This design was run with modified .lib files in place of the original ASAP7 PDK's. Gate delays, capacitances and power were changed (see the excerpt below), so these are not the results of the original ASAP7. The PDK's .lef, .gds and wire RC files are unchanged.

--- config.mk ---
export PLATFORM = asap7
export DESIGN_NAME = reg16_bank_arbiter
export DESIGN_NICKNAME = d
export VERILOG_FILES = /design/src/rtl/reg16_bank_arbiter.sv
export SDC_FILE = /design/constraint.sdc
export NUM_CORES = 1
export LEC_CHECK = 0
export BUFFER_PORTS_ARGS = -buffer_cell BUFx2_ASAP7_75t_R
export CAP_MARGIN = 20
export CORE_MARGIN = 1
export CORE_UTILIZATION = 25
export CORNER = WC
export CTS_CLUSTER_DIAMETER = 5
export DETAILED_ROUTE_END_ITERATION = 6
export GPL_TIMING_DRIVEN = 0
export PLACE_DENSITY = 0.41
export RECOVER_POWER = 50
export SLEW_MARGIN = 20
export SYNTH_ARGS = -nofsm -noshare
export SYNTH_HDL_FRONTEND = slang
export SYNTH_SLANG_ARGS = --single-unit
export WC_NLDM_LIB_FILES = /design/modified/asap7sc7p5t_AO_RVT_SS_nldm_211120.lib /design/modified/asap7sc7p5t_INVBUF_RVT_SS_nldm_220122.lib /design/modified/asap7sc7p5t_OA_RVT_SS_nldm_211120.lib /design/modified/asap7sc7p5t_SIMPLE_RVT_SS_nldm_211120.lib /design/modified/asap7sc7p5t_SEQ_RVT_SS_nldm_220123.lib
--- constraint.sdc ---
# times in ps, capacitances in fF
create_clock -name clock -period 1320 [get_ports clock]
set_input_delay 198 -clock clock [delete_from_list [all_inputs] [get_ports clock]]
set_output_delay 198 -clock clock [all_outputs]
set_load 1 [all_outputs]
--- src/rtl/reg16_bank_arbiter.sv ---
// reg16_bank_arbiter
// Round-robin arbiter and sequencer for a bank of NREGS 16-bit byte-enabled
// registers shared by two Avalon-MM slave ports (A: fabric, B: local engine).
// Each granted access takes one SERVE cycle (waitrequest low) and is always
// followed by an IDLE cycle, so a port gets at most one access per two cycles.
module reg16_bank_arbiter #(
    parameter int unsigned NREGS     = 4,
    parameter int unsigned ADDR_W    = 2,
    parameter logic [15:0] RESET_VAL = 16'h0000
) (
    input  logic                  clock,
    input  logic                  resetn,
    input  logic                  a_chipselect,
    input  logic                  a_read,
    input  logic                  a_write,
    input  logic [ADDR_W-1:0]     a_address,
    input  logic [1:0]            a_byteenable,
    input  logic [15:0]           a_writedata,
    output logic [15:0]           a_readdata,
    output logic                  a_waitrequest,
    input  logic                  b_chipselect,
    input  logic                  b_read,
    input  logic                  b_write,
    input  logic [ADDR_W-1:0]     b_address,
    input  logic [1:0]            b_byteenable,
    input  logic [15:0]           b_writedata,
    output logic [15:0]           b_readdata,
    output logic                  b_waitrequest,
    output logic [16*NREGS-1:0]   Q_export
);

    typedef enum logic [1:0] {
        IDLE    = 2'd0,
        SERVE_A = 2'd1,
        SERVE_B = 2'd2
    } state_t;

    state_t             r_state;
    state_t             w_state_nxt;
    logic               r_last_b;      // 1 when port B holds the most recent grant
    logic [15:0]        r_regs [NREGS];
    logic [15:0]        r_a_rdata;
    logic [15:0]        r_b_rdata;

    logic               w_req_a;
    logic               w_req_b;
    logic [15:0]        w_a_rd;
    logic [15:0]        w_b_rd;
    logic               w_wr_en;
    logic [ADDR_W-1:0]  w_wr_addr;
    logic [1:0]         w_wr_be;
    logic [15:0]        w_wr_data;

    assign w_req_a = a_chipselect & (a_read | a_write);
    assign w_req_b = b_chipselect & (b_read | b_write);

    // Next-state arbitration and waitrequest generation
    always_comb begin
        w_state_nxt   = IDLE;
        a_waitrequest = 1'b1;
        b_waitrequest = 1'b1;
        case (r_state)
            IDLE: begin
                if (w_req_a && (!w_req_b || r_last_b)) begin
                    w_state_nxt = SERVE_A;
                end else if (w_req_b) begin
                    w_state_nxt = SERVE_B;
                end
            end
            SERVE_A: a_waitrequest = 1'b0;
            SERVE_B: b_waitrequest = 1'b0;
            default: w_state_nxt = IDLE;
        endcase
    end

    // Register read muxes; an address with no matching register reads as zero
    always_comb begin
        w_a_rd = '0;
        w_b_rd = '0;
        for (int unsigned i = 0; i < NREGS; i++) begin
            if (a_address == ADDR_W'(i)) w_a_rd = r_regs[i];
            if (b_address == ADDR_W'(i)) w_b_rd = r_regs[i];
        end
    end

    // Select the write source for the port currently being served
    always_comb begin
        w_wr_en   = 1'b0;
        w_wr_addr = '0;
        w_wr_be   = '0;
        w_wr_data = '0;
        if (r_state == SERVE_A) begin
            w_wr_en   = w_req_a & a_write;
            w_wr_addr = a_address;
            w_wr_be   = a_byteenable;
            w_wr_data = a_writedata;
        end else if (r_state == SERVE_B) begin
            w_wr_en   = w_req_b & b_write;
            w_wr_addr = b_address;
            w_wr_be   = b_byteenable;
            w_wr_data = b_writedata;
        end
    end

    // Byte-merged register write at the edge that ends a SERVE cycle
    always_ff @(posedge clock or negedge resetn) begin
        if (!resetn) begin
            for (int unsigned i = 0; i < NREGS; i++) r_regs[i] <= RESET_VAL;
        end else begin
            for (int unsigned i = 0; i < NREGS; i++) begin
                if (w_wr_en && (w_wr_addr == ADDR_W'(i))) begin
                    if (w_wr_be[0]) r_regs[i][7:0]  <= w_wr_data[7:0];
                    if (w_wr_be[1]) r_regs[i][15:8] <= w_wr_data[15:8];
                end
            end
        end
    end

    // State register, grant history and read-data hold registers
    always_ff @(posedge clock or negedge resetn) begin
        if (!resetn) begin
            r_state   <= IDLE;
            r_last_b  <= 1'b1;
            r_a_rdata <= '0;
            r_b_rdata <= '0;
        end else begin
            r_state <= w_state_nxt;
            if (r_state == SERVE_A) begin
                r_a_rdata <= w_a_rd;
                if (w_req_a) r_last_b <= 1'b0;
            end
            if (r_state == SERVE_B) begin
                r_b_rdata <= w_b_rd;
                if (w_req_b) r_last_b <= 1'b1;
            end
        end
    end

    // Read data is live during the port's SERVE cycle, held otherwise
    always_comb begin
        a_readdata = (r_state == SERVE_A) ? w_a_rd : r_a_rdata;
        b_readdata = (r_state == SERVE_B) ? w_b_rd : r_b_rdata;
    end

    // Flat export of the register bank
    always_comb begin
        Q_export = '0;
        for (int unsigned i = 0; i < NREGS; i++) begin
            Q_export[16*i +: 16] = r_regs[i];
        end
    end

endmodule
--- asap7_excerpts/config.mk ---
# Some lines of asap7/config.mk
# The design's config.mk overrides what is set with ?=.
export DONT_USE_CELLS          = *x1p*_ASAP7* *xp*_ASAP7*
export DONT_USE_CELLS          += SDF* ICG*
export IO_PLACER_H             ?= M4
export IO_PLACER_V             ?= M5
export PLACE_DENSITY ?= 0.60
export MIN_ROUTING_LAYER       ?= M2
export MIN_CLK_ROUTING_LAYER   ?= M4
export MAX_ROUTING_LAYER       ?= M7
--- asap7_excerpts/tech.lef ---
# Some lines of asap7/lef/asap7_tech_1x_201209.lef
LAYER M2
  TYPE ROUTING ;
  DIRECTION HORIZONTAL ;
  WIDTH 0.018 ;
  PITCH 0.045 0.036 ;
END M2
LAYER M3
  TYPE ROUTING ;
  DIRECTION VERTICAL ;
  PITCH 0.036 ;
  WIDTH 0.018 ;
END M3
LAYER M4
  TYPE ROUTING ;
  DIRECTION HORIZONTAL ;
  PITCH 0.048 ;
  WIDTH 0.024 ;
END M4
LAYER M5
  TYPE ROUTING ;
  DIRECTION VERTICAL ;
  PITCH 0.048 ;
  WIDTH 0.024 ;
END M5
LAYER M6
  TYPE ROUTING ;
  DIRECTION HORIZONTAL ;
  PITCH 0.064 ;
  WIDTH 0.032 ;
END M6
LAYER M7
  TYPE ROUTING ;
  DIRECTION VERTICAL ;
  PITCH 0.064 ;
  WIDTH 0.032 ;
  TYPE ROUTING ;
  DIRECTION VERTICAL ;
END M7
# Some lines of asap7/lef/asap7sc7p5t_28_R_1x_220121a.lef
SITE asap7sc7p5t
  CLASS CORE ;
  SIZE 0.054 BY 0.270 ;
END asap7sc7p5t
--- asap7_excerpts/setRC.tcl ---
# Some lines of asap7/setRC.tcl
# kohm/um and fF/um, for estimates until the routed wires are extracted.
set_layer_rc -layer M2 -resistance 4.62311E-02 -capacitance 1.84542E-01
set_layer_rc -layer M3 -resistance 3.63251E-02 -capacitance 1.53955E-01
set_layer_rc -layer M4 -resistance 2.03083E-02 -capacitance 1.89434E-01
set_layer_rc -layer M5 -resistance 1.93005E-02 -capacitance 1.71593E-01
set_layer_rc -layer M6 -resistance 1.18619E-02 -capacitance 1.76146E-01
set_layer_rc -layer M7 -resistance 1.25311E-02 -capacitance 1.47030E-01
set_wire_rc -signal -resistance 3.23151E-02 -capacitance 1.73323E-01
set_wire_rc -clock -resistance 5.13971E-02 -capacitance 1.44549E-01
--- asap7_excerpts/modified/cells.lib ---
/* Modified .lib (not the original ASAP7 values) */
/* Excerpt of the modified library that the flow read. It holds, for a selection of cell families,
   the type with the most instances after synthesis of run 1. Some cells of the worst setup path
   after layout of run 1 are included. Some of that path's arcs have their delay table, with only
   the index points near the path's slews and loads. Where several tables fit an arc's edges, the
   slowest sets its delay; tables that set no delay on this path are left out. The other tables are
   samples, cut to their first index points. All files have the units and conditions of the first.
   Everything else is left out. */
/* /design/modified/asap7sc7p5t_AO_RVT_SS_nldm_211120.lib (modified) */
library (asap7sc7p5t_AO_RVT_SS_nldm_211120) {
  delay_model : table_lookup;
  capacitive_load_unit (1,ff);
  leakage_power_unit : "1pW";
  time_unit : "1ps";
  voltage_unit : "1V";
  nom_voltage : 0.63;
  lu_table_template (delay_template_7x7_x1) {
    variable_1 : input_net_transition;
    variable_2 : total_output_net_capacitance;
  }
  cell (AO21x1_ASAP7_75t_R) {
    area : 0.08748;
    leakage_power () {
      value : 3478.34;
    }
    pin (Y) {
      direction : output;
      function : "(A1 * A2) + (B)";
      max_capacitance : 46.08;
    }
    pin (A1) {
      direction : input;
      capacitance : 0.540231;
    }
    pin (A2) {
      direction : input;
      capacitance : 0.554665;
    }
    pin (B) {
      direction : input;
      capacitance : 0.555598;
    }
  }
  cell (AOI21x1_ASAP7_75t_R) {
    area : 0.11664;
    pin (Y) {
      direction : output;
      function : "(!A1 * !B) + (!A2 * !B)";
      max_capacitance : 23.04;
      timing () {
        related_pin : "B";
        timing_sense : negative_unate;
        timing_type : combinational;
        when : "(A1 * !A2)";
        cell_rise (delay_template_7x7_x1) {
          index_1 ("10, 20, 40");
          index_2 ("1.44, 2.88");
          values ( \
            "33.7699, 48.7349", \
            "38.4623, 53.2752", \
            "48.2678, 63.2599" \
          );
        }
      }
    }
    pin (A1) {
      direction : input;
      capacitance : 1.08092;
    }
    pin (A2) {
      direction : input;
      capacitance : 0.92962;
    }
    pin (B) {
      direction : input;
      capacitance : 1.11967;
    }
  }
}
/* /design/modified/asap7sc7p5t_INVBUF_RVT_SS_nldm_220122.lib (modified) */
library (asap7sc7p5t_INVBUF_RVT_SS_nldm_211120) {
  lu_table_template (delay_template_7x7_x1) {
    variable_1 : input_net_transition;
    variable_2 : total_output_net_capacitance;
  }
  cell (BUFx2_ASAP7_75t_R) {
    area : 0.0729;
    leakage_power () {
      value : 4771.33;
    }
    pin (Y) {
      direction : output;
      function : "A";
      max_capacitance : 92.16;
      timing () {
        related_pin : "A";
        timing_sense : positive_unate;
        timing_type : combinational;
        cell_rise (delay_template_7x7_x1) {
          index_1 ("40, 80, 160");
          index_2 ("1.44, 2.88");
          values ( \
            "49.1807, 56.2745", \
            "62.8373, 70.1309", \
            "81.6473, 89.3871" \
          );
        }
      }
    }
    pin (A) {
      direction : input;
      capacitance : 0.52676;
    }
  }
  cell (INVx1_ASAP7_75t_R) {
    area : 0.04374;
    leakage_power () {
      value : 834.446;
    }
    pin (Y) {
      direction : output;
      function : "!A";
      max_capacitance : 46.08;
      timing () {
        related_pin : "A";
        timing_sense : negative_unate;
        timing_type : combinational;
        cell_fall (delay_template_7x7_x1) {
          index_1 ("80, 160, 320");
          index_2 ("5.76, 11.52");
          values ( \
            "93.8563, 136.719", \
            "129.548, 183.286", \
            "178.445, 254.522" \
          );
        }
      }
    }
    pin (A) {
      direction : input;
      capacitance : 0.538252;
    }
  }
}
/* /design/modified/asap7sc7p5t_OA_RVT_SS_nldm_211120.lib (modified) */
library (asap7sc7p5t_OA_RVT_SS_nldm_211120) {
  lu_table_template (delay_template_7x7_x1) {
    variable_1 : input_net_transition;
    variable_2 : total_output_net_capacitance;
  }
  power_lut_template (power_template_7x7_x1) {
    variable_1 : input_transition_time;
    variable_2 : total_output_net_capacitance;
  }
  cell (OA21x2_ASAP7_75t_R) {
    area : 0.10206;
    leakage_power () {
      value : 3444.04;
    }
    pin (Y) {
      direction : output;
      function : "(A1 * B) + (A2 * B)";
      max_capacitance : 92.16;
      timing () {
        related_pin : "A1";
        timing_sense : positive_unate;
        timing_type : combinational;
        cell_rise (delay_template_7x7_x1) {
          index_1 ("5, 10");
          index_2 ("1.44, 2.88, 5.76");
          values ( \
            "57.3749, 68.399, 87.6405", \
            "60.284, 71.3233, 90.5711" \
          );
        }
      }
      internal_power () {
        related_pin : "B";
        when : "(!A1 * A2)";
        rise_power (power_template_7x7_x1) {
          index_1 ("5, 10, 20");
          index_2 ("1.44, 2.88");
          values ( \
            "0.115629, 0.120709", \
            "0.114012, 0.118912", \
            "0.111279, 0.115717" \
          );
        }
      }
    }
    pin (A1) {
      direction : input;
      capacitance : 0.579696;
    }
    pin (A2) {
      direction : input;
      capacitance : 0.613504;
    }
    pin (B) {
      direction : input;
      capacitance : 0.600717;
    }
  }
}
/* /design/modified/asap7sc7p5t_SIMPLE_RVT_SS_nldm_211120.lib (modified) */
library (asap7sc7p5t_SIMPLE_RVT_SS_nldm_211120) {
  lu_table_template (delay_template_7x7_x1) {
    variable_1 : input_net_transition;
    variable_2 : total_output_net_capacitance;
  }
  power_lut_template (power_template_7x7_x1) {
    variable_1 : input_transition_time;
    variable_2 : total_output_net_capacitance;
  }
  cell (AND2x2_ASAP7_75t_R) {
    area : 0.08748;
    leakage_power () {
      value : 4539.5;
    }
    pin (Y) {
      direction : output;
      function : "(A * B)";
      max_capacitance : 92.16;
      timing () {
        related_pin : "A";
        timing_sense : positive_unate;
        timing_type : combinational;
        cell_rise (delay_template_7x7_x1) {
          index_1 ("160, 320");
          index_2 ("5.76, 11.52");
          values ( \
            "106.528, 134.761", \
            "128.981, 157.371" \
          );
        }
      }
      internal_power () {
        related_pin : "B";
        rise_power (power_template_7x7_x1) {
          index_1 ("5, 10");
          index_2 ("1.44, 2.88, 5.76");
          values ( \
            "0.176337, 0.18402, 0.190844", \
            "0.17418, 0.181355, 0.188365" \
          );
        }
      }
    }
    pin (A) {
      direction : input;
      capacitance : 0.429596;
    }
    pin (B) {
      direction : input;
      capacitance : 0.470772;
    }
  }
  cell (NAND2x1_ASAP7_75t_R) {
    area : 0.08748;
    leakage_power () {
      value : 2019.4;
    }
    pin (Y) {
      direction : output;
      function : "(!A) + (!B)";
      max_capacitance : 46.08;
      timing () {
        related_pin : "A";
        timing_sense : negative_unate;
        timing_type : combinational;
        cell_rise (delay_template_7x7_x1) {
          index_1 ("5, 10, 20");
          index_2 ("0.72, 1.44, 2.88");
          values ( \
            "21.5876, 28.4327, 41.8345", \
            "23.9588, 30.8627, 44.3201", \
            "29.0607, 35.9227, 49.3806" \
          );
        }
      }
    }
    pin (A) {
      direction : input;
      capacitance : 0.73067;
    }
    pin (B) {
      direction : input;
      capacitance : 0.730311;
    }
  }
  cell (OR4x1_ASAP7_75t_R) {
    area : 0.10206;
    leakage_power () {
      value : 1787;
    }
    pin (Y) {
      direction : output;
      function : "(A) + (B) + (C) + (D)";
      max_capacitance : 46.08;
      timing () {
        related_pin : "A";
        timing_sense : positive_unate;
        timing_type : combinational;
        cell_rise (delay_template_7x7_x1) {
          index_1 ("5, 10");
          index_2 ("0.72, 1.44");
          values ( \
            "22.6198, 28.3458", \
            "24.8187, 30.5458" \
          );
        }
      }
    }
    pin (A) {
      direction : input;
      capacitance : 0.603847;
    }
    pin (B) {
      direction : input;
      capacitance : 0.555769;
    }
    pin (C) {
      direction : input;
      capacitance : 0.55138;
    }
    pin (D) {
      direction : input;
      capacitance : 0.572191;
    }
  }
  cell (TIEHIx1_ASAP7_75t_R) {
    area : 0.04374;
    leakage_power () {
      value : 1.65892;
    }
    pin (H) {
      direction : output;
      function : "1";
    }
  }
}
/* /design/modified/asap7sc7p5t_SEQ_RVT_SS_nldm_220123.lib (modified) */
library (asap7sc7p5t_SEQ_RVT_SS_nldm_220123) {
  lu_table_template (delay_template_7x7) {
    variable_1 : input_net_transition;
    variable_2 : total_output_net_capacitance;
  }
  power_lut_template (passive_power_template_7x1) {
    variable_1 : input_transition_time;
  }
  cell (DFFASRHQNx1_ASAP7_75t_R) {
    area : 0.37908;
    leakage_power () {
      value : 5445.97;
    }
    pin (QN) {
      direction : output;
      function : "IQN";
      max_capacitance : 46.08;
      timing () {
        related_pin : "CLK";
        timing_sense : non_unate;
        timing_type : rising_edge;
        cell_fall (delay_template_7x7) {
          index_1 ("20, 40, 80");
          index_2 ("0.72, 1.44, 2.88");
          values ( \
            "100.478, 111.419, 128.037", \
            "108.558, 119.497, 136.126", \
            "121.446, 132.428, 149.058" \
          );
        }
      }
    }
    pin (CLK) {
      direction : input;
      capacitance : 0.438322;
      internal_power () {
        when : "(!D * !RESETN * !SETN * !QN)";
        rise_power (passive_power_template_7x1) {
          index_1 ("5, 10, 20");
          values ( \
            "0.29293, 0.29076, 0.287324" \
          );
        }
      }
    }
    pin (D) {
      direction : input;
      capacitance : 0.533089;
    }
    pin (RESETN) {
      direction : input;
      capacitance : 0.711065;
    }
    pin (SETN) {
      direction : input;
      capacitance : 1.03667;
    }
    ff (IQN,IQNN) {
      clear : "!SETN";
      clocked_on : "CLK";
      next_state : "!D";
      preset : "!RESETN";
    }
  }
}
(results with the modified .lib)
---- Word-level counts from Yosys, hierarchy flattened ----
Cells that the tools add are included.
word-level totals
  output and inout bits ................... 98
  word-level logic and storage cells ...... 75
  input bits .............................. 48
  register bits after elaboration ......... 99
operators by class
  reductions and logical operators ........ 19
  bitwise gates (word level) .............. 6
  multiplexer cells ....................... 27
  eq/ne operators ......................... 11
operators by type and width
  operator                                                               count
  16-bit 2-to-1 mux                                                      12
  2-bit AND reduction                                                    8
  2-bit equality test, second input constant                             7
  2-bit 2-to-1 mux                                                       7
  2-bit by 1-bit equality test with 1-bit output, second input constant  4
  2-bit zero test                                                        4
  1-bit 2-to-1 mux                                                       8
  1-bit logical AND                                                      5
  1-bit bitwise AND                                                      4
  1-bit bitwise OR                                                       2
  1-bit zero test                                                        1
  1-bit logical OR                                                       1

---- Longest topological paths before layout ----
Gate-level depths: netlist of run 1.
  depth after elaboration ................. 7
  gate-level depth with buffers ........... 8
  mapped depth without buffers ............ 5

---- Least setup slack after synthesis of run 1 ----
OpenSTA, ideal clock, no wires.
  kind .................................... in2out
  start ................................... input port b_address[1]
  end ..................................... output port b_readdata[13]
  slack ................................... 552.2 ps
  arrival time ............................ 569.8 ps
  stages on the path ...................... 6
  path buffers ............................ 2
  required time ........................... 1,122.0 ps
  cell sequence ........................... BUFx2 -> BUFx2 -> AND2x2 -> AO21x1 -> OA222x2 -> AOI21x1
on the way
  longest elaborated chain between the ends .. 6
ends and longest elaborated chain
  what                             line  source
  start: declaration               24    input logic [ADDR_W-1:0] b_address,
  2-bit zero test                  82    if (b_address == ADDR_W'(i)) w_b_rd = r_regs[i];
  16-bit 2-to-1 mux (3 in series)  82
  16-bit 2-to-1 mux (*)            82
  16-bit 2-to-1 mux (*)            n/a
  end: declaration                 27    output logic [15:0] b_readdata,
Mark *: on every way between the ends. The rest lies on a longest branch, timed or not.

---- Worst setup path after layout of run 1 ----
  start ................................... register r_state[1]
  end ..................................... output port b_readdata[8]
on the way
  longest elaborated chain between the ends .. 2
ends and longest elaborated chain
  what                      line  source
  start: declaration        38    state_t r_state;
  start signal: assignment  127   r_state <= w_state_nxt;
  2-bit equality test       142   b_readdata = (r_state == SERVE_B) ? w_b_rd : r_b_rdata;
  16-bit 2-to-1 mux         n/a
Every way passes these cells.

---- Cells and area after synthesis of run 1, for the excerpt's cell types ----
instances and area
  cell type         count  area (µm²)
  DFFASRHQNx1       99     37.529
  INVx1             73     3.193
  OA21x2            69     7.042
  AND2x2            67     5.861
  AO21x1            48     4.199
  NAND2x1           45     3.937
  AOI21x1           34     3.966
  BUFx2             19     1.385
  OR4x1             4      0.408
  TIEHIx1           1      0.044
  other types (17)  100    15.469
  all cells         559    83.033

---- Worst setup path after layout of run 1, arc by arc ----
Extracted parasitics: loads include the wires, and delays are computed at the effective capacitance, not at the whole load.
launch
  kind .................................... reg2out
  clock arrival at the launching flip-flop .. 142.8 ps
arcs
  cell type    arc        edge in and out  wire delay to the input (ps)  slew at the input (ps)  load capacitance (fF)  arc delay (ps)
  DFFASRHQNx1  CLK to QN  rise to fall     0.0                           67.7                    0.58                   115.4
  BUFx2        A to Y     fall to fall     0.0                           38.0                    6.27                   70.7
  INVx1        A to Y     fall to rise     0.7                           53.2                    7.22                   106.4
  AND2x2       A to Y     rise to rise     0.2                           174.0                   7.25                   115.3
  INVx1        A to Y     rise to fall     0.9                           93.3                    6.49                   104.8
  BUFx2        A to Y     fall to fall     1.1                           128.6                   6.46                   100.5
  AND2x2       B to Y     fall to fall     1.7                           59.0                    1.45                   68.4
  AOI21x1      B to Y     fall to rise     0.2                           24.5                    1.48                   41.0
  BUFx2        A to Y     rise to rise     0.1                           71.7                    1.22                   58.8
at the end point
  arrival time ............................ 929.2 ps
  required time ........................... 1,122.0 ps
  slack ................................... 192.8 ps

(results with the modified .lib)
==> results.sh, run 1 <==
export IMPL_status="finished, violations left"
export IMPL_violations="max-slew violations"
export IMPL_hold_viol_final=0
export IMPL_drive_gt1_frac=0.471
export IMPL_peakVddDrop_uv=549
export IMPL_fp_dieH_um=20.2
export IMPL_yosysTopAreaCell="DFFASRHQNx1"
export IMPL_cts_setup_buffers=0
export IMPL_relSlewSlack=-0.295
export IMPL_design_core_area_um2=329
export IMPL_tns_ps=0
export IMPL_synth_avg_cell_area_um2=0.149
export IMPL_clk_latency_ps=143
export IMPL_seq_area_frac_synth=0.452
export IMPL_grt_usage=0.0821
export IMPL_critical_path_class="reg2out"
export IMPL_grt_max_degree=45
export IMPL_boundaryPins=146
export IMPL_cts_buffers=9
export IMPL_fin_crit_ps=1127
export IMPL_start_util=0.252
export IMPL_finalCritPeriodShare=0.854
export IMPL_routed_wl_um=2780
export IMPL_worst_ep_arrival_time_ps=929
export IMPL_grt_pass1_vias=6198
export IMPL_crit_family="buffers and inverters"
export IMPL_path_buf_inv=5
export IMPL_portBuffers=144
export IMPL_syn_area_um2=83.0
export IMPL_n_antenna_cell=0
export IMPL_p_total_uw=311
export IMPL_gp_congestion=0.569
export IMPL_dpl_hpwl_um=2090
export IMPL_clock_skew_ps=13.0
export IMPL_path_max_fanout=10
export IMPL_ant_nets=0
export IMPL_path_clk_slew_ps=68
export IMPL_drt_first_pass_iters=5
export IMPL_wl_per_cell_um=2.91
export IMPL_ff2ff_setup_slack_ps=517
export IMPL_synth_seq_cells=99
export IMPL_cpMaxStageDelayCell="DFFASRHQNx1"
export IMPL_postCtsHoldBufs=0
export IMPL_cellLeakagePower_uw=2.10
export IMPL_synthCells=559
export IMPL_power_density_mw_per_mm2=2990
export IMPL_h_tree_depth=3
export IMPL_reg2reg_to="Q_export[12]$_DFFE_PN0P_"
export IMPL_synth_distinct_cells=27
export IMPL_gr_total_overflow=0
export IMPL_critPathRequiredTime_ps=1122
export IMPL_drc=0
export IMPL_synth_top_area_frac=0.452
export IMPL_placed_cell_area_um2=103
export IMPL_layout_common_cells="BUFx2, DFFASRHQNx1, TIEHIx1"
export IMPL_slew_violations=81
export IMPL_area_growth_pct=25.2
export IMPL_drt_iter0_drc=118
export IMPL_tightest_slew_ps=414
export IMPL_cpMostUsedCell="BUFx2"
export IMPL_clockRootBuffer="BUFx4"
export IMPL_maxCapViolations=0
export IMPL_die_w_um=20.2
export IMPL_critical_path_startpoint_type="register"
export IMPL_via_count=6714
export IMPL_rsz0062_at_grt="false"
export IMPL_critical_path_cell_chain="BUFx2 > INVx1 > AND2x2 > INVx1 > BUFx2 > AND2x2 > AOI21x1 > BUFx2"
export IMPL_final_common_cell="BUFx2"
export IMPL_hold_path_class="in2async"
export IMPL_grt_pass1_wl_um=3950
export IMPL_cts_sinks=99
export IMPL_fillers=1612
export IMPL_fin_nets=864
export IMPL_max_stage_delay_ps=115
export IMPL_reg2reg_depth=6
export IMPL_rows=67
export IMPL_stdcell_area_um2=104
export IMPL_fmax_mhz=887
export IMPL_cts_buffer_depth=2
export IMPL_die_area_um2=409
export IMPL_reg2reg_from="r_state[1]$_DFF_PN0_"
export IMPL_cp_end_kind="output pin"
export IMPL_yosysWarnings=1
export IMPL_cts_resized=0
export IMPL_setup_viol=0
export IMPL_via_per_inst=7.03
export IMPL_cts_tree="built"
export IMPL_synth_area_leaders="DFFASRHQNx1, OA21x2, AND2x2"
flip-flops by register name, indices dropped and copies added (netlist names):
register   count
Q_export      64
r_state        2
r_b_rdata     16
r_a_rdata     16
r_last_b       1
layout make-up:
type | count | area [um^2] | share of cell area
flip-flops and latches | 99 | 37.5 | 0.361
repair buffers | 148 | 10.8 | 0.104
clock buffers | 12 | 1.52 | 0.0146
tie cells | 99 | 4.33 | 0.0416
inverters | 75 | 3.28 | 0.0316
well taps | 134 | 3.91 | 0.0376
clock inverters | 4 | 0.816 | 0.00785
multi-input cells | 348 | 37.4 | 0.360
plain buffers | 36 | 4.33 | 0.0416
per-layer routing:
| metal | track usage | up-vias | routed length [um] |
|---|---|---|---|
| M7 | 0 | - | 0 |
| M4 | 0.0277 | 93 | 247 |
| M6 | 0 | 0 | 0 |
| M2 | 0.199 | 3836 | 1160 |
| M1 | - | 2334 | - |
| M3 | 0.155 | 451 | 1280 |
| M5 | 0.0197 | 0 | 84 |
worst register-to-register path: stages (launching register included):
cell and delay [ps]:
DFFASRHQNx1 110, BUFx2 67, INVx1 99, AOI22x1 107, AOI21x1 135, NAND2x2 131, OA21x2 116
worst max-delay path by stage:
stage / start / cells after the start / endpoint / slack [ps]
final: r_state[1]$_DFF_PN0_ / 8 / b_readdata[8] / 193
after global routing: r_state[1]$_DFF_PN0_ / 8 / b_readdata[11] / 133
after CTS: r_state[0]$_DFF_PN0_ / 7 / a_readdata[11] / 270
after detailed placement: b_address[1] / 7 / b_readdata[9] / 328
after global placement: b_address[1] / 7 / b_readdata[9] / 326
after floorplan: b_address[1] / 6 / b_readdata[13] / 552
report_power, final:
part | internal, uW | total [uW] | switching (uW)
Combinational | 60.9 | 120 | 57.9
Sequential | 136 | 150 | 13.2
Clock | 14.4 | 40.7 | 26.2
logic make-up (layout without fill, tap and decap cells):
logic type             count (synthesis)  after routing  share of synthesized area
DFF                                   99             99                      0.452
buffers and inverters                111            275                     0.0959
other                                  1             99                   0.000527
and+or+nand+nor                      140            140                      0.160
AOI/OAI and AO/OA                    208            208                      0.292
cells in the mapped netlist, drive strengths merged:
cell type and instances:
DFFASRHQN 99, INV 75, OA21 69, AND2 68
NAND2 60, AO21 48, BUF 36, AOI21 34
OA222 32, AO22 16, AO221 6, OR4 5
AOI22 3, AND3 2, OR2 2, OR3 2
AND4 1, TIEHI 1
stage by stage:
| step | std cells | hold WS [ps] | setup WS, ps | utilization |
|---|---|---|---|---|
| global placement | 935 | 137 | 326 | 0.309 |
| CTS | 955 | 41.8 | 270 | 0.319 |
| global route | 955 | 72.4 | 133 | 0.316 |
| finish | 955 | 77.5 | 193 | 0.316 |
| floorplan | 657 | 139 | 552 | - |
| detailed placement | 939 | 137 | 328 | 0.312 |
Note: power is estimated with default switching activity, not from simulation.
==> inputs of run 2 (changes only) <==
--- a/config.mk
+++ b/config.mk
@@ -5,7 +5,7 @@
 export SDC_FILE = /design/constraint.sdc
 export NUM_CORES = 1
 export LEC_CHECK = 0
-export BUFFER_PORTS_ARGS = -buffer_cell BUFx2_ASAP7_75t_R
+export BUFFER_PORTS_ARGS = -buffer_cell BUFx3_ASAP7_75t_R
 export CAP_MARGIN = 20
 export CORE_MARGIN = 1
 export CORE_UTILIZATION = 25
@@ -13,7 +13,7 @@
 export CTS_CLUSTER_DIAMETER = 5
 export DETAILED_ROUTE_END_ITERATION = 6
 export GPL_TIMING_DRIVEN = 0
-export PLACE_DENSITY = 0.41
+export PLACE_DENSITY = 0.42
 export RECOVER_POWER = 50
 export SLEW_MARGIN = 20
 export SYNTH_ARGS = -nofsm -noshare
==> constraint.sdc (replaced) <==
# times in ps, capacitances in fF
create_clock -name clock -period 950 [get_ports clock]
set_input_delay 142.5 -clock clock [delete_from_list [all_inputs] [get_ports clock]]
set_output_delay 142.5 -clock clock [all_outputs]
set_load 1 [all_outputs]
(results with the modified .lib)
==> run 2 against run 1 <==
The flow still finishes with violations (max-slew violations). Worst hold slack got worse by 19 ps. Global-route usage fell by 0.056 points. Die area is the same. Sequential share of layout area decreased by 0.54 points. Combinational power increased by 47%. Critical path depth shrank 1. Final area up 1.5%. Register-to-register slack got worse by 290 ps. Critical path type unchanged.
==> results.sh, run 2 (synthesis gave the netlist of run 1 again) <==
export IMPL_setup_viol=0
export IMPL_h_tree_depth=3
export IMPL_placed_cell_area_um2=105
export IMPL_multi_input_area_um2=37.6
export IMPL_seqPwrFrac=0.474
export IMPL_fin_util=0.321
export IMPL_via_count=6701
export IMPL_portBuffers=144
export IMPL_area_growth_pct=27.1
export IMPL_setup_ws_ps=45.0
export IMPL_critical_path_class="reg2out"
export IMPL_critical_path_startpoint_type="register"
export IMPL_power_switching_uw=136
export IMPL_cp_end_kind="output pin"
export IMPL_drt_iter0_drc=165
export IMPL_hold_path_class="in2async"
export IMPL_stdcell_area_um2=106
export IMPL_gp_congestion=0.574
export IMPL_rows=67
export IMPL_hold_viol_final=0
export IMPL_seq_area_um2=37.5
export IMPL_relSlewSlack=-0.222
export IMPL_power_density_mw_per_mm2=4170
export IMPL_start_util=0.252
export IMPL_worst_ep_arrival_time_ps=763
export IMPL_pwr_share_clk=0.125
export IMPL_switching_share=0.308
export IMPL_grt_usage=0.0815
export IMPL_drt_first_pass_iters=5
export IMPL_dp_slack_ps=76.7
export IMPL_cts_buffer_depth=2
export IMPL_ant_nets=0
export IMPL_cts_tree="built"
export IMPL_grt_pass1_vias=6176
export IMPL_status="finished, violations left"
export IMPL_cts_buffers=9
export IMPL_drc=0
export IMPL_drive_gt1_frac=0.476
export IMPL_clockRootBuffer="BUFx4"
export IMPL_peakVddDrop_uv=809
export IMPL_wl_per_cell_um=2.91
export IMPL_finalCritPeriodShare=0.953
export IMPL_die_area_um2=409
export IMPL_tns_ps=0
export IMPL_final_common_cell="BUFx3"
export IMPL_grt_pass1_wl_um=3940
export IMPL_n_antenna_cell=0
export IMPL_clk_latency_ps=142
export IMPL_critPathRequiredTime_ps=808
export IMPL_reg2reg_from="r_state[0]$_DFF_PN0_"
export IMPL_dpl_hpwl_um=2100
export IMPL_path_clk_slew_ps=66
export IMPL_fillers=1659
export IMPL_path_max_fanout=10
export IMPL_fp_dieH_um=20.2
export IMPL_p_comb_frac=0.401
export IMPL_gr_total_overflow=0
export IMPL_die_w_um=20.2
export IMPL_cellLeakagePower_uw=2.27
export IMPL_layout_common_cells="BUFx3, DFFASRHQNx1, TIEHIx1"
export IMPL_clock_skew_ps=12.7
export IMPL_design_core_area_um2=329
export IMPL_largest_reg_flops=64
export IMPL_p_int_uw=303
export IMPL_boundaryPins=146
export IMPL_routed_wl_um=2780
export IMPL_cts_sinks=99
export IMPL_fin_nets=864
export IMPL_via_per_inst=7.02
export IMPL_cts_setup_buffers=0
export IMPL_fin_crit_ps=905
export IMPL_maxCapViolations=0
export IMPL_slew_violations=80
export IMPL_violations="max-slew violations"
export IMPL_rsz0062_at_grt="false"
export IMPL_crit_start="r_state[1]$_DFF_PN0_"
export IMPL_grt_max_degree=43
export IMPL_fmax_mhz=1100
export IMPL_tightest_slew_ps=391
==> run 2: worst paths after layout <==
check	cells after the start	slack, ps	endpoint
setup / recovery	7	45	b_readdata[8]
hold / removal	2	58	r_b_rdata[1]$_DFF_PN0_
setup reg to reg	6	228	Q_export[11]$_DFFE_PN0P_
hold reg to reg	2	136	r_a_rdata[4]$_DFF_PN0_
max in group asynchronous	3	515	r_last_b$_DFF_PN1_
min in group clock	3	96	r_last_b$_DFF_PN1_
==> run 2: cell type report <==
class                   instances  share of cell area
clock inverters                 4             0.00332
inverters                      75              0.0326
plain buffers                  35              0.0423
flip-flops and latches         99               0.356
multi-input cells             348               0.356
clock buffers                  12              0.0145
repair buffers                149               0.118
well taps                     134              0.0370
tie cells                      99              0.0410
==> run 2: what timing repair did <==
| item | in CTS | in global routing |
|---|---|---|
| endpoints found under the setup margin | 10 | 20 |
| hold buffers | 1 | 0 |
| endpoints found under the hold margin | 21 | 0 |
| gates resized for setup | 1 | 4 |
==> run 2: critical path, cell delays in order, from the launching register on <==
cell         delay (ps)
DFFASRHQNx1         138
BUFx12f              60
INVx8                27
AND2x4               65
BUFx2               101
BUFx3               103
AOI21x1              58
BUFx3                57
==> run 2: per-stage QoR <==
step                std cells  hold WS, ps  total power, uW
detailed placement        939          138              395
CTS                       955         25.4              447
floorplan                 657         92.4              327
global placement          935          138              392
finish                    955         58.2              440
global route              955         55.1              457
==> run 2: power groups by stage <==
stage / clock [uW] / combinational (uW) / sequential [uW]
after floorplan: 0 / 118 / 209
after global placement: 0 / 179 / 213
after detailed placement: 0 / 181 / 213
after CTS: 56.1 / 182 / 209
after global routing: 59.0 / 187 / 211
final: 55.2 / 176 / 209
==> run 2: metal layers <==
layer / wire, um / share of wire / global-route usage / vias up
M4: 218 / 0.078 / 0.0211 / 101
M7: 0 / 0 / 0 / -
M5: 81 / 0.029 / 0.0198 / 0
M1: - / - / - / 2334
M6: 0 / 0 / 0 / 0
M2: 1150 / 0.41 / 0.195 / 3821
M3: 1330 / 0.48 / 0.161 / 445
